### src/rtl/cargador_programa.sv
// cargador_programa: boot loader that streams a header, little-endian words and an XOR checksum
// into instruction memory, then releases the datapath from reset.
module cargador_programa #(
    parameter int DEPTH  = 32,
    parameter int ADDR_W = 5
) (
    input  logic              clk,
    input  logic              reset,
    input  logic              start,
    input  logic [7:0]        byte_in,
    input  logic              byte_valid,
    output logic              byte_ready,
    output logic              im_we,
    output logic [ADDR_W-1:0] im_addr,
    output logic [31:0]       im_wd,
    output logic              core_reset,
    output logic [ADDR_W:0]   words_loaded,
    output logic              done,
    output logic              error
);
    typedef enum logic [2:0] {IDLE, HEADER, DATA, CHECK, RUN, ERROR} state_t;

    state_t            state_q, state_d;
    logic [ADDR_W:0]   n_q, n_d, words_q, words_d;
    logic [1:0]        lane_q, lane_d;
    logic [23:0]       buf_q, buf_d;
    logic [7:0]        csum_q, csum_d;
    logic              im_we_q, im_we_d, byte_ready_q, byte_ready_d;
    logic              core_reset_q, core_reset_d, done_q, done_d, error_q, error_d;
    logic [ADDR_W-1:0] im_addr_q, im_addr_d;
    logic [31:0]       im_wd_q, im_wd_d;
    logic              take;

    assign take = byte_valid && byte_ready_q;

    always_comb begin
        state_d   = state_q;
        n_d       = n_q;
        words_d   = words_q;
        lane_d    = lane_q;
        buf_d     = buf_q;
        csum_d    = csum_q;
        im_we_d   = 1'b0;
        im_addr_d = im_addr_q;
        im_wd_d   = im_wd_q;
        if (start) begin
            state_d = HEADER;
            n_d     = '0;
            words_d = '0;
            lane_d  = '0;
            buf_d   = '0;
            csum_d  = '0;
        end else if (take) begin
            case (state_q)
                HEADER: begin
                    if (byte_in != 8'd0 && byte_in <= 8'(DEPTH)) begin
                        n_d     = byte_in[ADDR_W:0];
                        words_d = '0;
                        lane_d  = '0;
                        csum_d  = '0;
                        state_d = DATA;
                    end else begin
                        state_d = ERROR;
                    end
                end
                DATA: begin
                    // bytes shift in from the top so lanes 0..2 end up LSB-first
                    csum_d = csum_q ^ byte_in;
                    lane_d = lane_q + 2'd1;
                    buf_d  = {byte_in, buf_q[23:8]};
                    if (lane_q == 2'd3) begin
                        im_we_d   = 1'b1;
                        im_addr_d = words_q[ADDR_W-1:0];
                        im_wd_d   = {byte_in, buf_q};
                        words_d   = words_q + 1'b1;
                        state_d   = (words_q + 1'b1 == n_q) ? CHECK : DATA;
                    end
                end
                CHECK:   state_d = (byte_in == csum_q) ? RUN : ERROR;
                default: ;
            endcase
        end
        byte_ready_d = (state_d == HEADER) || (state_d == DATA) || (state_d == CHECK);
        core_reset_d = state_d != RUN;
        done_d       = state_d == RUN;
        error_d      = state_d == ERROR;
    end

    always_ff @(posedge clk or negedge reset) begin
        if (!reset) begin
            state_q      <= IDLE;
            n_q          <= '0;
            words_q      <= '0;
            lane_q       <= '0;
            buf_q        <= '0;
            csum_q       <= '0;
            im_we_q      <= 1'b0;
            im_addr_q    <= '0;
            im_wd_q      <= '0;
            byte_ready_q <= 1'b0;
            core_reset_q <= 1'b1;
            done_q       <= 1'b0;
            error_q      <= 1'b0;
        end else begin
            state_q      <= state_d;
            n_q          <= n_d;
            words_q      <= words_d;
            lane_q       <= lane_d;
            buf_q        <= buf_d;
            csum_q       <= csum_d;
            im_we_q      <= im_we_d;
            im_addr_q    <= im_addr_d;
            im_wd_q      <= im_wd_d;
            byte_ready_q <= byte_ready_d;
            core_reset_q <= core_reset_d;
            done_q       <= done_d;
            error_q      <= error_d;
        end
    end

    assign byte_ready   = byte_ready_q;
    assign im_we        = im_we_q;
    assign im_addr      = im_addr_q;
    assign im_wd        = im_wd_q;
    assign core_reset   = core_reset_q;
    assign words_loaded = words_q;
    assign done         = done_q;
    assign error        = error_q;
endmodule

### config.mk
export PLATFORM = asap7
export DESIGN_NAME = cargador_programa
export DESIGN_NICKNAME = d
export VERILOG_FILES = /design/src/rtl/cargador_programa.sv
export SDC_FILE = /design/constraint.sdc
export NUM_CORES = 1
export LEC_CHECK = 0
export BUFFER_PORTS_ARGS = -buffer_cell BUFx2_ASAP7_75t_R
export CAP_MARGIN = 25
export CORE_ASPECT_RATIO = 0.5
export CORE_MARGIN = 0.5
export CORE_UTILIZATION = 59
export CORNER = TC
export CTS_CLUSTER_DIAMETER = 5
export DETAILED_ROUTE_END_ITERATION = 8
export GPL_TIMING_DRIVEN = 0
export PLACE_DENSITY = 0.82
export SYNTH_ARGS = -nofsm -noshare
export SYNTH_HDL_FRONTEND = slang
export SYNTH_SLANG_ARGS = --single-unit
### constraint.sdc
# times in ps, capacitances in fF
create_clock -name clk -period 370 [get_ports clk]
set_input_delay 18.5 -clock clk [delete_from_list [all_inputs] [get_ports clk]]
set_output_delay 18.5 -clock clk [all_outputs]
set_load 1 [all_outputs]
==> flow_summary.toml <==
[power_and_ir_drop]
power_density_nw_per_um2 = 5730
p_total_uw = 451
power.static_leakage_nw = 58.3
peakVddDrop_v = 0.00227

[yosys]
ys_seq_area_share_pct = 53.1
synth_ff_type = "DFFASRHQNx1"
ys_ff_latch = 91
synth_top_area_share_pct = 53.1
ys_types = 32
synth_cells = 428
netlist_area_sq_um = 65.0
synth_top_area_cell = "DFFASRHQNx1"
synthArstFlopShare_pct = 100
yosysWarnings = 1
yosys-top-cells-area = "DFFASRHQNx1 (53%), NAND2x1 (7.0%), OA211x2 (5.4%)"
synth.avg_cell_area_sq_um = 0.152

[worst_setup_path]
rr_worst_depth = 8
r2r_slack_ps = 43
arrival_ps = 373
crit_type = "flip-flop to flip-flop"
startpoint_type = "flip-flop"
worstPathRequired_ps = 416
r2r-end = "words_loaded[4]"
cp_max_fo = 10
cp-end-kind = "flip-flop"
timing.rr.start = "state_q[0]"

[place]
numPortBuffers = 57
hpwl_um = 859
gp_congestion = 0.575

[die]
start_util_pct = 60.2
rows = 27
die_h_um = 8.42
ios = 60
dieWidth_um = 15.8
die_area_sq_um = 133
floorplan.core_area_sq_um = 108

[cts]
cts-htree-levels = 3
cts_num_sinks = 91
clock_latency_ps = 67
cts_max_path_buffers = 2
ctsHoldBuffers = 14
cts_resized = 0
cts_buffers = 9
clkTransAtPathRegs_ps = 28
clockRootBuffer = "BUFx4"
postCtsSetupBuffers = 0
tritoncts = "built"

[routing]
drtAntennaViolNets = 0
drc_errors = 0
dr.pass1.iters = 3
finalWirelength_um = 1200
post_drt_via_cell_ratio = 6.92
wl_per_cell_um = 1.82
num_vias = 4574
drt_iter0_drc = 86

[timing]
tns_ps = 0
layout_min_cycle_time_ps = 327
hold_viol_final = 0
finalCritPeriodShare_pct = 88.4
max_freq_mhz = 3060
slew_violations = 0
finalSetupViolations = 0
finalHoldWorstSlack_ps = 2.89
worst_pin_slew_ps = 122
fin_skew_ps = 4.48
max-slew-margin-rel_pct = 61.8
grt_setup_unrepaired = "false"

[final_layout]
syn_to_final_growth_pct = 21.3
nets = 614
utilization_pct = 73.1
antennaDiodeCount = 0
layout-drive-gt1-share_pct = 34.9

[grt]
grt_pass1_wl_um = 1970
grt_pass1_vias = 4134
grt_util_all_layers_pct = 11.9
grt_max_degree = 42
grt_overflow_total = 0

[hold_path]
hold_depth = 5
hold_class = "primary input to flip-flop"
hp-start = "byte_valid"
hold_end = "error"

[job]
drv_cap = 0

[status]
status = "finished, final reports clean"
## layer usage
| metal | up-vias | track usage (%) | wire length, um |
|---|---|---|---|
| M3 | 329 | 23.5 | 581 |
| M6 | 0 | 0 | 0 |
| M1 | 1668 | - | - |
| M2 | 2526 | 28.9 | 431 |
| M7 | - | 0 | 0 |
| M5 | 0 | 2.41 | 31 |
| M4 | 51 | 3.73 | 159 |
## where the power goes
group / switching (mW) / leakage (nW) / internal (mW)
Sequential: 0.00449 / 13.7 / 0.187
Clock: 0.106 / 2.54 / 0.0854
Combinational: 0.0385 / 42.0 / 0.0304
## worst max path at each step
| stage | start | to | cells after the start |
|---|---|---|---|
| 2_1_floorplan | state_q[0] | words_loaded[4] | 8 |
| 3_3_place_gp | state_q[0] | words_loaded[4] | 8 |
| 5_1_grt | state_q[0] | words_loaded[4] | 8 |
| 3_5_place_dp | state_q[0] | words_loaded[4] | 8 |
| 6_report | state_q[0] | words_loaded[4] | 8 |
| 4_1_cts | state_q[0] | words_loaded[4] | 8 |
## cells by family after synthesis
group,share of synthesized area [%]
other,0.0673
AOI/OAI and AO/OA,17.7
buffers and inverters,8.01
DFF,53.1
and+or+nand+nor,16.2
xor gates and xnor gates,4.96
## cell usage in the layout, fill, tap and decap left out, types with 2 or more instances in the layout
cell and count:
AND3x1 2, OR4x1 5, TIEHIx1 91, OR5x1 3
AO32x1 2, BUFx6f 2, INVx1 71, BUFx10 3
OAI21x1 2, BUFx4 9, XOR2x2 2, AND5x1 2
NAND2x1 52, BUFx3 6, AND4x1 10, OA21x2 32
AND2x2 11, OR2x2 3, OA211x2 30, XNOR2x2 17
AO21x1 22, AOI21x1 5, DFFASRHQNx1 91, NOR3x1 2
OAI22x1 9, BUFx2 88, NOR2x1 3, OR3x1 20
## cells in the mapped netlist, drive strengths merged (3+ instances only)
master     number
OR5             3
AND4           10
OR4             5
AO21           22
OR3            21
AND2           11
OA21           32
NOR2            3
XNOR2          18
OAI22           9
DFFASRHQN      91
INV            72
AOI21           5
BUF            25
NAND2          52
OR2             3
OA211          30
## sequential cells by signal (all words and copies together) (netlist names)
signal	flops
byte_ready	1
im_we	1
lane_q	2
n_q	6
state_q	3
im_addr	5
words_loaded	6
error	1
im_wd	32
done	1
core_reset	1
buf_q	24
csum_q	8
## critical path, stage by stage, from the launching register on
cell and delay, ps:
DFFASRHQNx1 76, INVx1 24, OR5x1 65, OR2x2 33, INVx2 10, BUFx3 27, BUFx3 37, AOI21x1 15
AOI22x1 17
## per-stage QoR
step,instance area [sq um],worst slack [ps],instances
after floorplan,68.9,74.4,518
after global placement,74.6,50.5,629
after detailed placement,75.4,48.7,631
after CTS,78.8,44.7,661
after global routing,78.8,33.2,661
final,78.8,43.0,661
## cell type report
class	count	area, sq um
Multi-Input combinational cell	239	25.2
Clock buffer	12	1.53
Timing Repair Buffer	73	5.95
Inverter	72	3.16
Clock inverter	4	0.860
Sequential cell	91	34.5
Fill cell	547	29.1
Tie cell	91	3.98
Buffer	25	2.04
Tap cell	54	1.57
(Power assumes the default switching activity.)
